File: src/rtl/multicycle_ctrl_pkg.sv
// Shared encodings for the multi-cycle MIPS-subset controller.
// Opcodes, R-type function codes, ALU op codes and FSM states.
package sim_ctrl_pkg;

  localparam logic [5:0] OP_RTYPE = 6'h00;
  localparam logic [5:0] OP_ADDI  = 6'h08;
  localparam logic [5:0] OP_LW    = 6'h23;
  localparam logic [5:0] OP_SW    = 6'h2b;
  localparam logic [5:0] OP_SLTI  = 6'h0a;
  localparam logic [5:0] OP_BEQ   = 6'h04;

  localparam logic [5:0] FN_ADD = 6'h20;
  localparam logic [5:0] FN_SUB = 6'h22;
  localparam logic [5:0] FN_AND = 6'h24;
  localparam logic [5:0] FN_OR  = 6'h25;
  localparam logic [5:0] FN_SLT = 6'h2a;

  localparam logic [2:0] ALU_ADD = 3'd0;
  localparam logic [2:0] ALU_SUB = 3'd1;
  localparam logic [2:0] ALU_AND = 3'd2;
  localparam logic [2:0] ALU_OR  = 3'd3;
  localparam logic [2:0] ALU_SLT = 3'd4;

  typedef enum logic [2:0] {
    ST_IDLE   = 3'd0,
    ST_FETCH  = 3'd1,
    ST_DECODE = 3'd2,
    ST_EXEC   = 3'd3,
    ST_MEM    = 3'd4,
    ST_WB     = 3'd5
  } state_t;

  function automatic logic [2:0] func_to_aluop(input logic [5:0] func);
    case (func)
      FN_SUB:  return ALU_SUB;
      FN_AND:  return ALU_AND;
      FN_OR:   return ALU_OR;
      FN_SLT:  return ALU_SLT;
      default: return ALU_ADD;
    endcase
  endfunction

endpackage

File: src/rtl/multicycle_ctrl_dec.sv
// Combinational instruction classifier: splits the IR into the classes the FSM branches on.
module instr_class_dec
  import sim_ctrl_pkg::*;
(
  input  logic [31:0] instr_i,
  output logic        is_rtype,
  output logic        is_imm_alu,
  output logic        is_lw,
  output logic        is_sw,
  output logic        is_beq,
  output logic        is_legal,
  output logic        dest_is_zero
);

  logic [5:0] w_op;
  logic [5:0] w_func;
  logic [4:0] w_rt;
  logic [4:0] w_rd;
  logic       w_unused_bits;

  assign w_op   = instr_i[31:26];
  assign w_rt   = instr_i[20:16];
  assign w_rd   = instr_i[15:11];
  assign w_func = instr_i[5:0];
  assign w_unused_bits = ^{instr_i[25:21], instr_i[10:6]};

  assign is_rtype = (w_op == OP_RTYPE) &&
                    (w_func == FN_ADD || w_func == FN_SUB || w_func == FN_AND ||
                     w_func == FN_OR  || w_func == FN_SLT);
  assign is_imm_alu   = (w_op == OP_ADDI) || (w_op == OP_SLTI);
  assign is_lw        = (w_op == OP_LW);
  assign is_sw        = (w_op == OP_SW);
  assign is_beq       = (w_op == OP_BEQ);
  assign is_legal     = is_rtype | is_imm_alu | is_lw | is_sw | is_beq;
  // R-type writes rd; every other writer targets rt.
  assign dest_is_zero = is_rtype ? (w_rd == 5'd0) : (w_rt == 5'd0);

endmodule

File: src/rtl/multicycle_ctrl.sv
// Multi-cycle control FSM for the MIPS-subset datapath; one shared memory port via req/ready.
// Only state and the two counters are registered; all other outputs decode state and IR.
module multicycle_ctrl
  import sim_ctrl_pkg::*;
#(
  parameter int CNT_W   = 32,
  parameter int FAULT_W = 16
) (
  input  logic               clk_i,
  input  logic               rst_i,
  input  logic               run_i,
  input  logic [31:0]        instr_i,
  input  logic               mem_ready_i,
  input  logic               alu_zero_i,
  input  logic               addr_misalign_i,
  output logic               mem_req_o,
  output logic               mem_we_o,
  output logic               mem_sel_o,
  output logic               ir_write_o,
  output logic               pc_write_o,
  output logic               pc_src_o,
  output logic [2:0]         alu_op_o,
  output logic               alu_src_b_o,
  output logic               reg_write_o,
  output logic               reg_dst_o,
  output logic               mem_to_reg_o,
  output logic               retire_o,
  output logic [2:0]         state_o,
  output logic [CNT_W-1:0]   instr_cnt_o,
  output logic [FAULT_W-1:0] fault_cnt_o
);

  state_t r_state;
  state_t w_next;
  logic   w_fault;
  logic   w_rtype, w_imm_alu, w_lw, w_sw, w_beq, w_legal, w_dest_zero;

  instr_class_dec u_dec (
    .instr_i      (instr_i),
    .is_rtype     (w_rtype),
    .is_imm_alu   (w_imm_alu),
    .is_lw        (w_lw),
    .is_sw        (w_sw),
    .is_beq       (w_beq),
    .is_legal     (w_legal),
    .dest_is_zero (w_dest_zero)
  );

  always_comb begin
    w_next       = r_state;
    w_fault      = 1'b0;
    mem_req_o    = 1'b0;
    mem_we_o     = 1'b0;
    mem_sel_o    = 1'b0;
    ir_write_o   = 1'b0;
    pc_write_o   = 1'b0;
    pc_src_o     = 1'b0;
    alu_op_o     = ALU_ADD;
    alu_src_b_o  = 1'b0;
    reg_write_o  = 1'b0;
    reg_dst_o    = 1'b0;
    mem_to_reg_o = 1'b0;
    retire_o     = 1'b0;
    case (r_state)
      ST_IDLE: if (run_i) w_next = ST_FETCH;
      ST_FETCH: begin
        mem_req_o = 1'b1;
        if (mem_ready_i) begin
          ir_write_o = 1'b1;
          w_next     = ST_DECODE;
        end
      end
      ST_DECODE: begin
        if (w_legal) w_next = ST_EXEC;
        else         w_fault = 1'b1;
      end
      ST_EXEC: begin
        alu_src_b_o = w_imm_alu | w_lw | w_sw;
        if (w_rtype)                     alu_op_o = func_to_aluop(instr_i[5:0]);
        else if (w_beq)                  alu_op_o = ALU_SUB;
        else if (instr_i[31:26] == OP_SLTI) alu_op_o = ALU_SLT;
        if (w_rtype || w_imm_alu)        w_next = ST_WB;
        else if ((w_lw || w_sw) && !addr_misalign_i) w_next = ST_MEM;
        else if (w_beq) begin
          pc_src_o = alu_zero_i;
          retire_o = 1'b1;
        end else                         w_fault = 1'b1;
      end
      ST_MEM: begin
        mem_req_o = 1'b1;
        mem_sel_o = 1'b1;
        mem_we_o  = w_sw;
        if (mem_ready_i) begin
          if (w_sw) retire_o = 1'b1;
          else      w_next   = ST_WB;
        end
      end
      ST_WB: begin
        reg_write_o  = !w_dest_zero;
        reg_dst_o    = w_rtype;
        mem_to_reg_o = w_lw;
        retire_o     = 1'b1;
      end
      default: w_next = ST_IDLE;
    endcase
    // Skips and completions share the same PC advance and boundary decision.
    if (w_fault) retire_o = 1'b1;
    if (retire_o) begin
      pc_write_o = 1'b1;
      w_next     = run_i ? ST_FETCH : ST_IDLE;
    end
  end

  always_ff @(posedge clk_i or posedge rst_i) begin
    if (rst_i) begin
      r_state     <= ST_IDLE;
      instr_cnt_o <= '0;
      fault_cnt_o <= '0;
    end else begin
      r_state <= w_next;
      if (retire_o) instr_cnt_o <= instr_cnt_o + 1'b1;
      if (w_fault && (fault_cnt_o != {FAULT_W{1'b1}})) fault_cnt_o <= fault_cnt_o + 1'b1;
    end
  end

  assign state_o = r_state;

endmodule

File: config.mk
export PLATFORM = ihp-sg13g2
export DESIGN_NAME = multicycle_ctrl
export DESIGN_NICKNAME = d
export VERILOG_FILES = /design/src/rtl/multicycle_ctrl_pkg.sv /design/src/rtl/multicycle_ctrl_dec.sv /design/src/rtl/multicycle_ctrl.sv
export SDC_FILE = /design/constraint.sdc
export NUM_CORES = 1
export LEC_CHECK = 0
export ABC_AREA = 1
export BUFFER_PORTS_ARGS = -buffer_cell sg13g2_buf_2
export CORE_ASPECT_RATIO = 0.6
export CORE_MARGIN = 24
export CORE_UTILIZATION = 46
export DETAILED_ROUTE_END_ITERATION = 16
export PLACE_DENSITY = 0.81
export SLEW_MARGIN = 20
export SYNTH_ARGS = -nofsm -noshare
export SYNTH_HDL_FRONTEND = slang
export SYNTH_SLANG_ARGS = --single-unit
File: constraint.sdc
create_clock -name clk_i -period 1.24 [get_ports clk_i]
set_input_delay 0.248 -clock clk_i [delete_from_list [all_inputs] [get_ports clk_i]]
set_output_delay 0.248 -clock clk_i [all_outputs]
set_load 0.01 [all_outputs]
== Word level (Yosys, flattened, before mapping) ==
Cells that the tools add are included.

* Register bits after elaboration: 51
* Logic and storage cells: 94
* Input port bits: 38

* Mux-type cells: 42
* Bitwise logic cells: 6
* Reductions and logical operators: 18
* Equality and inequality tests: 23
* Add/sub/neg operators: 2

{| class="wikitable"
|+ Operators with widths
! operator !! count
|-
| 6-bit == test, second input constant || 7
|-
| 3-bit 2-to-1 mux || 12
|-
| 32-bit by 1-bit adder with 32-bit output, second input constant || 1
|-
| 1-bit 2-to-1 mux || 26
|-
| 3-bit case mux with 6 select lines || 1
|-
| 16-bit by 1-bit adder with 16-bit output, second input constant || 1
|-
| 16-bit != test, second input constant || 1
|-
| 6-bit by 4-bit == test with 1-bit output, second input constant || 2
|-
| 3-bit != test, second input constant || 4
|-
| 3-bit case mux with 4 select lines || 1
|-
| 5-bit zero test || 2
|-
| 1-bit logical OR || 7
|-
| 7-bit AND reduction || 1
|-
| 3-bit by 2-bit == test with 1-bit output, second input constant || 2
|-
| 3-bit == test, second input constant || 2
|-
| 6-bit by 3-bit == test with 1-bit output, second input constant || 1
|-
| 6-bit zero test || 1
|-
| 1-bit bitwise OR || 6
|-
| 4-bit != test, second input constant || 1
|-
| 3-bit by 1-bit == test with 1-bit output, second input constant || 1
|-
| 1-bit logical AND || 3
|-
| 3-bit zero test || 1
|-
| 3-bit by 2-bit != test with 1-bit output, second input constant || 1
|-
| 1-bit case mux with 3 select lines || 1
|-
| 4 further kinds || 5
|}

== Logic depth before layout (Yosys ltp) ==
Gate-level depths: netlist of run 1.

* Word-level depth: 15
* Mapped depth: 14
* Depth with buffers taken out: 14

== Cells and area by module ==
A second synthesis of run 1 with hierarchy kept.

* Cells, all modules: 337
* Area, all modules: 5087.5 um^2

{| class="wikitable"
|+ Modules (own cells, without submodules)
! module !! cells an instance !! times used !! area each (um^2) !! seq. area each (um^2)
|-
| multicycle_ctrl || 285 || 1 || 4646.6 || 2498.4
|-
| instr_class_dec || 52 || 1 || 440.9 || 0.0
|}

== Worst setup path after synthesis of run 1 ==
No wires, ideal clock.

* Kind: reg-to-output
* Start: reg r_state[2], in the netlist state_o[2]
* End: out retire_o
* Cell stages (with the launch flop): 10
* Setup slack: -0.109 ns
* Data arrival time: 1.101 ns
* Path buffers: 2
* Path through: dfrbpq_1 > inv_2 > nor3_2 > inv_2 > nor3_2 > nand2_1 > nor2b_1 > nand2_2 > buf_1 > buf_1

* Word-level cells in the longest chain between the ends: 3
* Elaborated cells on any way between the ends: 7
* Those cells by class: eq/ne: 4; mux: 3

{| class="wikitable"
|+ Ends and longest elaborated chain
! what !! RTL line !! RTL
|-
| from (decl) || multicycle_ctrl.sv:33 || <nowiki>state_t r_state;</nowiki>
|-
| from (signal assigned) || multicycle_ctrl.sv:120 || <nowiki>r_state <= w_next;</nowiki>
|-
| 3-bit == test or 3-bit by 2-bit == test with 1-bit output (tied branches) || multicycle_ctrl.sv:64 || <nowiki>case (r_state)</nowiki>
|-
| 1-bit case mux with 3 select lines or 1-bit case mux with 2 select lines (tied branches) || multicycle_ctrl.sv:64 ||
|-
| 1-bit 2-to-1 mux * || multicycle_ctrl.sv:107 || <nowiki>if (w_fault) retire_o = 1'b1;</nowiki>
|-
| to (decl) || multicycle_ctrl.sv:27 || <nowiki>output logic retire_o,</nowiki>
|}

Mark *: on every way between the ends. The rest lies on a longest branch, timed or not.

== Worst setup path in the final report of run 1 ==
* Start: reg r_state[2], in the netlist state_o[2]
* End: out pc_write_o

* Word-level cells in the longest chain between the ends: 4
* Elaborated cells on any way between the ends: 8
* Those cells by class: eq/ne: 4; mux: 4

{| class="wikitable"
|+ Ends and longest elaborated chain
! what !! RTL line !! RTL
|-
| 3-bit == test or 3-bit by 2-bit == test with 1-bit output (tied branches) || multicycle_ctrl.sv:64 ||
|-
| 1-bit case mux with 3 select lines or 1-bit case mux with 2 select lines (tied branches) || multicycle_ctrl.sv:64 ||
|-
| 1-bit 2-to-1 mux * || multicycle_ctrl.sv:107 ||
|-
| 1-bit 2-to-1 mux * || multicycle_ctrl.sv:108 || <nowiki>if (retire_o) begin</nowiki>
|-
| to (decl) || multicycle_ctrl.sv:20 || <nowiki>output logic pc_write_o,</nowiki>
|}

Marked as above.

==> metrics, run 1 <==
ANT nets after route=0; largest net degree at the start of global routing=9; Metal3 WL=roughly 5300 um; starting density of the core=0.485; Final Hold Viols=0; Slew headroom=0.911; chip width=~180 um; P_int=around 0.0041 W; sequential share of the synthesized area=0.517; GP Congestion=a little under 0.5; worst min path class=input port to register; Setup crit end kind=output port; Critical-path top delay cell=dfrbpq_2; CP Cell Sequence=inv_4, nor3_2, inv_2, nor3_2, nand2_1, nor2b_2, nand2_2, buf_2, buf_8; Clock Pin Slew Worst Setup and Hold Paths=roughly 0.050 ns; highest cell delay on the worst timing path=0.21 ns; Die ar.=approximately 23000 um^2; Tmin final=between 1 and 1.5 ns; Cells after Synth=between 300 and 400; synthesized cell area=roughly 4800 um^2; hold_buf cts=0; final wirelength=between 10000 and 15000 um; # clock sinks=between 50 and 60; Post-Syn Area per Cell=15.9 um^2; Setup CP Type=register to output port; setup slack after layout=-0.174 ns; Switching Share=0.273; DRC errors left=0; layout cell share with drive strength beyond 1=0.421; worst IR drop on VDD=about 9.6 mV; first-pass GRT wire length=19400 um; antenna violations before repair=0; die height=127 um; hold_ws=between 0.2 and 0.25 ns; n_taps=0; DP Worst Slack=-0.282 ns; clock share of power=0.113; wire per inst=23.3 um; dpl cells=roughly 500; combinational power share=0.417; Seq cells post-synth=51; peak fanout along the critical path=5; clk_skew=roughly 0.0063 ns; Bufs and invs on worst path=4; fin. max-slew vios=0; crit share post-route=1.14; hpwl dp=roughly 9800 um; Critical Path RT=0.99 ns; final setup vio count=between 40 and 50; WL Metal4=roughly 520 um; DRT iter0 DRCs=180; wire length on Metal2=approximately 7400 um; fmax=approximately 700 MHz; Post-Syn Nets=around 340; Crit path max-delay family=simple AND/OR/NAND/NOR gates; unrepaired setup endpoints after global routing=yes; total gr overflow=0; status=complete, but fails checks; vias post-DR=between 2000 and 3000; Net Sw Power=0.00154 W; cell mode on critical path=nor3_2; WP data arrival=roughly 1.2 ns; P_leak=roughly 210 nW; routed vias/inst=5.15; Max Cap Violations=0; Ys Warns=1; Clk Latency, worst-skew pair=between 0.2 and 0.25 ns; CTS tree=built; Pre-antenna DRT Iters=4; CTS Buf Count=9; All-Layer GR Usage=0.0738; CTS root buffer=buf_4; Core ar.=9980 um^2; fillers=423; vias in the first global route=~3000; Syn-to-layout area delta=58.5%; number of cell rows=20; Final Util=0.768; # diodes=0; Non-Filler Instances=between 500 and 600; Critical Path Source Type=register; failing checks=negative setup slack; io pins=slightly above 100; clock buffer depth=2; H-Tree Level Count=3; Nets=~600; Slew @ Worst Pin=roughly 0.22 ns; port bufs=92; Cell Pwr Density=approximately 740 nW/um^2; Cell variety after synth=28; Seq pwr share=0.470; max-fanout violation count=0
==> repair_timing <==
action | CTS | global route
cloned | 0 | 0
gates resized for setup | 53 | 63
setup buffers | 47 | 28
endpoints found under the setup margin | 45 | 63
pin swaps | 38 | 45
hold endpoints to repair | 0 | 0
==> stage by stage <==
| stage | total power (W) | cell area, um^2 | TNS, ns |
|---|---|---|---|
| floorplan | 0.00333 | 4870 | -0.541 |
| global placement | 0.00402 | 6510 | -6.68 |
| detailed placement | 0.00409 | 6510 | -9.23 |
| CTS | 0.00519 | 7280 | -2.09 |
| global route | 0.00592 | 7670 | -8.05 |
| finish | 0.00565 | 7670 | -4.00 |
==> worst register-to-register path, delay by kind of cell (launching register included) <==
kind,cells,stage delay [ns]
buffers and inverters,3,0.18
DFF,1,0.21
and+or+nand+nor,10,0.90
==> flip-flops by register name, indices dropped and copies added (netlist names) <==
register	flops
instr_cnt_o	32
state_o	3
fault_cnt_o	16
==> final cells by class <==
class	instances	area, um^2	area share
repair buffers	252	2380	0.311
inverters	41	296	0.0386
clock buffers	9	131	0.0170
clock inverters	5	27.2	0.00355
flip-flops and latches	51	2510	0.327
multi-input cells	210	2320	0.303
==> per-layer routing <==
metal   up-vias  GRT usage  part of all wire
Metal2     1306      0.192              0.56
Metal4        0    0.00280             0.039
Metal3       73      0.112              0.40
Metal5        -          0                 0
Metal1     1547          -                 -
==> worst paths after layout <==
check | cells past startpoint | endpoint | startpoint | slack, ns
worst max-delay path | 9 | pc_write_o | state_o[2]$_DFFE_PP0P_ | -0.17
worst min-delay path | 3 | state_o[0]$_DFFE_PP0P_ | run_i | 0.21
worst max register to register | 13 | instr_cnt_o[31]$_DFFE_PP0P_ | state_o[2]$_DFFE_PP0P_ | -0.17
worst min register to register | 1 | instr_cnt_o[27]$_DFFE_PP0P_ | instr_cnt_o[27]$_DFFE_PP0P_ | 0.31
max in group asynchronous | 4 | instr_cnt_o[26]$_DFFE_PP0P_ | rst_i | 0.62
min in group asynchronous | 2 | instr_cnt_o[12]$_DFFE_PP0P_ | rst_i | 0.28
==> cells in the mapped netlist <==
cell type / instances / area [um^2]
nor4_2: 1 / 21.8
nand2b_1: 4 / 36.3
nand2_2: 9 / 98.0
and2_1: 1 / 9.07
nand4_1: 4 / 43.5
nor4_1: 2 / 21.8
nand2_1: 31 / 225
dfrbpq_1: 51 / 2500
nor2b_1: 14 / 127
xor2_1: 8 / 116
a21oi_1: 18 / 163
inv_2: 5 / 36.3
nand3b_1: 3 / 38.1
and3_1: 1 / 12.7
nor2_2: 9 / 98.0
nand3_1: 23 / 209
inv_1: 34 / 185
xnor2_1: 20 / 290
nor3_1: 13 / 118
a22oi_1: 3 / 32.5
o21ai_1: 1 / 9.07
nor2_1: 33 / 240
inv_4: 2 / 21.8
nor2b_2: 4 / 50.8
nor3_2: 6 / 98.0
or2_1: 1 / 9.07
a21oi_2: 1 / 14.5
buf_1: 2 / 14.5
==> power groups by stage <==
stage	Combinational [W]	Clock (W)	Sequential, W
after floorplan	0.000576	0	0.00275
after global placement	0.00138	0	0.00265
after detailed placement	0.00143	0	0.00265
after CTS	0.00189	0.000661	0.00264
after global routing	0.00253	0.000716	0.00267
final	0.00236	0.000638	0.00265
==> cells in the final DEF (no fill, tap or decap), types with 10 or more instances in the layout <==
| cell | Yosys | routed |
|---|---|---|
| nor2_1 | 33 | 15 |
| nand2_1 | 31 | 17 |
| nand3_1 | 23 | 23 |
| buf_8 | 0 | 17 |
| nor2_2 | 9 | 27 |
| nand2_2 | 9 | 23 |
| buf_1 | 2 | 125 |
| dfrbpq_1 | 51 | 45 |
| inv_1 | 34 | 32 |
| xnor2_1 | 20 | 20 |
| buf_4 | 0 | 10 |
| a21oi_2 | 1 | 11 |
| buf_2 | 0 | 107 |
| nor3_2 | 6 | 14 |
| nor2b_1 | 14 | 11 |
==> logic make-up after synthesis <==
group                     Yosys count  synth area share
AOI/OAI and AO/OA                  23            0.0454
DFF                                51             0.517
xor gates and xnor gates           28            0.0840
buffers and inverters              43            0.0533
and+or+nand+nor                   159             0.301
Power figures use the tool's default switching activity.
==> run 2, diff against run 1 <==
--- a/config.mk
+++ b/config.mk
@@ -7,10 +7,12 @@
 export LEC_CHECK = 0
 export ABC_AREA = 1
 export BUFFER_PORTS_ARGS = -buffer_cell sg13g2_buf_2
+export CAP_MARGIN = 20
 export CORE_ASPECT_RATIO = 0.6
 export CORE_MARGIN = 24
 export CORE_UTILIZATION = 46
 export DETAILED_ROUTE_END_ITERATION = 16
+export HOLD_SLACK_MARGIN = 0.03
 export PLACE_DENSITY = 0.81
 export SLEW_MARGIN = 20
 export SYNTH_ARGS = -nofsm -noshare
==> constraint.sdc (replaced) <==
create_clock -name clk_i -period 1.24 [get_ports clk_i]
set_input_delay 0.124 -clock clk_i [delete_from_list [all_inputs] [get_ports clk_i]]
set_output_delay 0.124 -clock clk_i [all_outputs]
set_load 0.01 [all_outputs]
==> metrics, run 2 (synthesized netlist as in run 1, its figures left out) <==
Critical-path top delay cell=dfrbpq_2 (unchanged); worst IR drop on VDD=8.67 mV (was 9.62 mV); antenna violations before repair=0 (unchanged); total power=0.00512 W (was 0.00565 W); clock share of power=0.127 (was 0.113); CTS root buffer=buf_4 (unchanged); max-fanout violation count=0 (unchanged); highest cell delay on the worst timing path=0.20 ns (was 0.21 ns); Max Cap Violations=0 (unchanged); port bufs=92 (unchanged); Clock Pin Slew Worst Setup and Hold Paths=0.05 ns (about the same); hold_buf cts=0 (unchanged); Crit path max-delay family=simple AND/OR/NAND/NOR gates (unchanged); hpwl dp=10200 um (was 9820 um); DRT iter0 DRCs=141 (was 180); Setup CP Type=register to register (was register to output port); Net Sw Power=0.00141 W (was 0.00154 W); Metal2 usage=0.194 (was 0.192); total gr overflow=0 (unchanged); GP Congestion=0.514 (was 0.495); vias post-DR=2920 (was 2926); Top Usage Layer GRT=Metal2 (unchanged); All-Layer GR Usage=0.0730 (was 0.0738); Syn-to-layout area delta=48.8% (was 58.5%); WP data arrival=1.54 ns (was 1.17 ns); CP Cell Sequence=nand2_2, inv_2, nand2_2, nor2b_2, nor2b_2, buf_2, nand4_1, nor4_2, nand3_1, nor2b_1, xor2_1 (was inv_4, nor3_2, inv_2, nor3_2, nand2_1, nor2b_2, nand2_2, buf_2, buf_8); Core ar.=9980 um^2 (unchanged); Die ar.=23000 um^2 (unchanged); Critical Path Source Type=register (unchanged); fin. max-slew vios=0 (unchanged); Slew @ Worst Pin=0.239 ns (was 0.224 ns); fmax=699 MHz (was 707 MHz); CTS Buf Count=9 (unchanged); P_leak=218 nW (was 209 nW); peak fanout along the critical path=2 (was 5); Slew headroom=0.905 (was 0.911); clk_skew=0.00631 ns (was 0.00630 ns); DRC errors left=0 (unchanged); Tmin final=1.43 ns (was 1.41 ns); vias in the first global route=2930 (was 3015); n_taps=0 (unchanged); largest net degree at the start of global routing=9 (unchanged); first-pass GRT wire length=19100 um (was 19400 um); Switching Share=0.276 (was 0.273); CTS tree=built (unchanged); chip width=180 um (unchanged); Setup crit end kind=register (was output port); failing checks=negative setup slack (unchanged); final wirelength=13200 um (about the same); starting density of the core=0.485 (unchanged); H-Tree Level Count=3 (unchanged); clock buffer depth=2 (unchanged); worst min path class=input port to register (unchanged); Metal3 Track Usage GR=0.110 (was 0.112); commonest cells after routing, fill and taps aside=119 x buf_1, 113 x buf_2, 44 x dfrbpq_1 (was 125 x buf_1, 107 x buf_2, 45 x dfrbpq_1); routed vias/inst=5.27 (was 5.15); Metal4 Use GR=0 (was 0.00280); combinational power share=0.355 (was 0.417); die height=127 um (unchanged); Pre-antenna DRT Iters=4 (unchanged); final setup vio count=41 (was 45); Biggest register=instr_cnt_o (unchanged); ANT nets after route=0 (unchanged); io pins=103 (unchanged); Cell Pwr Density=711 nW/um^2 (was 737 nW/um^2); P_int=0.00370 W (was 0.00411 W); wire per inst=23.8 um (was 23.3 um); layout cell share with drive strength beyond 1=0.384 (was 0.421); Final Hold Viols=0 (unchanged); # diodes=0 (unchanged); setup slack after layout=-0.190 ns (was -0.174 ns); Bufs and invs on worst path=2 (was 4); commonest non-fill, non-tap cell in the layout=buf_1 (unchanged); unrepaired setup endpoints after global routing=yes (unchanged); Critical Path RT=1.35 ns (was 0.99 ns); crit share post-route=1.15 (was 1.14); number of cell rows=20 (unchanged); Nets=588 (was 603); Clk Latency, worst-skew pair=0.24 ns (about the same); dpl cells=505 (was 502); # clock sinks=51 (unchanged); status=complete, but fails checks (unchanged); Non-Filler Instances=554 (was 568); Largest register FFs=32 (unchanged); Seq pwr share=0.518 (was 0.470)
run 2: changes by cell type in the layout (fill, tap and decap cells not counted), sizes merged:
| cell | previous run | this run |
|---|---|---|
| buf | 261 | 247 |
run 2: area by class of cell:
class / count / area (um^2)
flip-flops and latches: 51 / 2510
multi-input cells: 210 / 2260
clock inverters: 5 / 27.2
clock buffers: 10 / 138
fillers: 483 / 2780
inverters: 41 / 259
repair buffers: 237 / 2000
run 2: stage by stage:
stage | cell area [um^2] | utilization | setup WS [ns] | hold WS, ns | setup TNS (ns)
floorplan | 4850 | - | -0.0551 | 0.232 | -0.217
global placement | 6500 | 0.651 | -0.133 | 0.282 | -1.91
detailed placement | 6500 | 0.651 | -0.199 | 0.293 | -3.91
CTS | 6940 | 0.695 | -0.163 | 0.0674 | -2.47
global route | 7200 | 0.721 | -0.307 | 0.0749 | -8.70
finish | 7200 | 0.721 | -0.190 | 0.0752 | -4.34
run 2: power groups by stage:
| stage | registers, W | clock network [W] | logic [W] |
|---|---|---|---|
| final | 0.00265 | 0.000652 | 0.00182 |
| after global routing | 0.00266 | 0.000719 | 0.00198 |
| after CTS | 0.00263 | 0.000656 | 0.00156 |
| after detailed placement | 0.00266 | 0 | 0.00143 |
| after global placement | 0.00265 | 0 | 0.00138 |
| after floorplan | 0.00276 | 0 | 0.000570 |
run 2: worst paths after layout:
check / from / end / slack, ns / depth (start not counted)
worst max-delay path: instr_cnt_o[0]$_DFFE_PP0P_ / instr_cnt_o[16]$_DFFE_PP0P_ / -0.19 / 11
worst min-delay path: run_i / state_o[0]$_DFFE_PP0P_ / 0.08 / 3
worst max register to register: instr_cnt_o[0]$_DFFE_PP0P_ / instr_cnt_o[16]$_DFFE_PP0P_ / -0.19 / 11
worst min register to register: instr_cnt_o[27]$_DFFE_PP0P_ / instr_cnt_o[27]$_DFFE_PP0P_ / 0.30 / 1
max in group asynchronous: rst_i / fault_cnt_o[7]$_DFFE_PP0P_ / 0.61 / 4
min in group asynchronous: rst_i / instr_cnt_o[16]$_DFFE_PP0P_ / 0.33 / 3
run 2: metal layers:
layer	part of all wire	up-vias	wire, um
Metal2	0.56	1330	7380
Metal4	0.028	0	370
Metal5	0	-	0
Metal3	0.41	80	5460
Metal1	-	1510	-
run 2: worst reg2reg max path, delay by kind of cell, from the launching register on:
kind | cells | stage delay (ns)
flops | 1 | 0.20
simple gates | 8 | 0.87
buf+inv | 2 | 0.13
xor+xnor | 1 | 0.11
run 2: what timing repair did:
action	CTS	global route
endpoints found under the setup margin	41	58
gates resized for setup	26	44
setup buffers	27	23
pin swaps	13	32
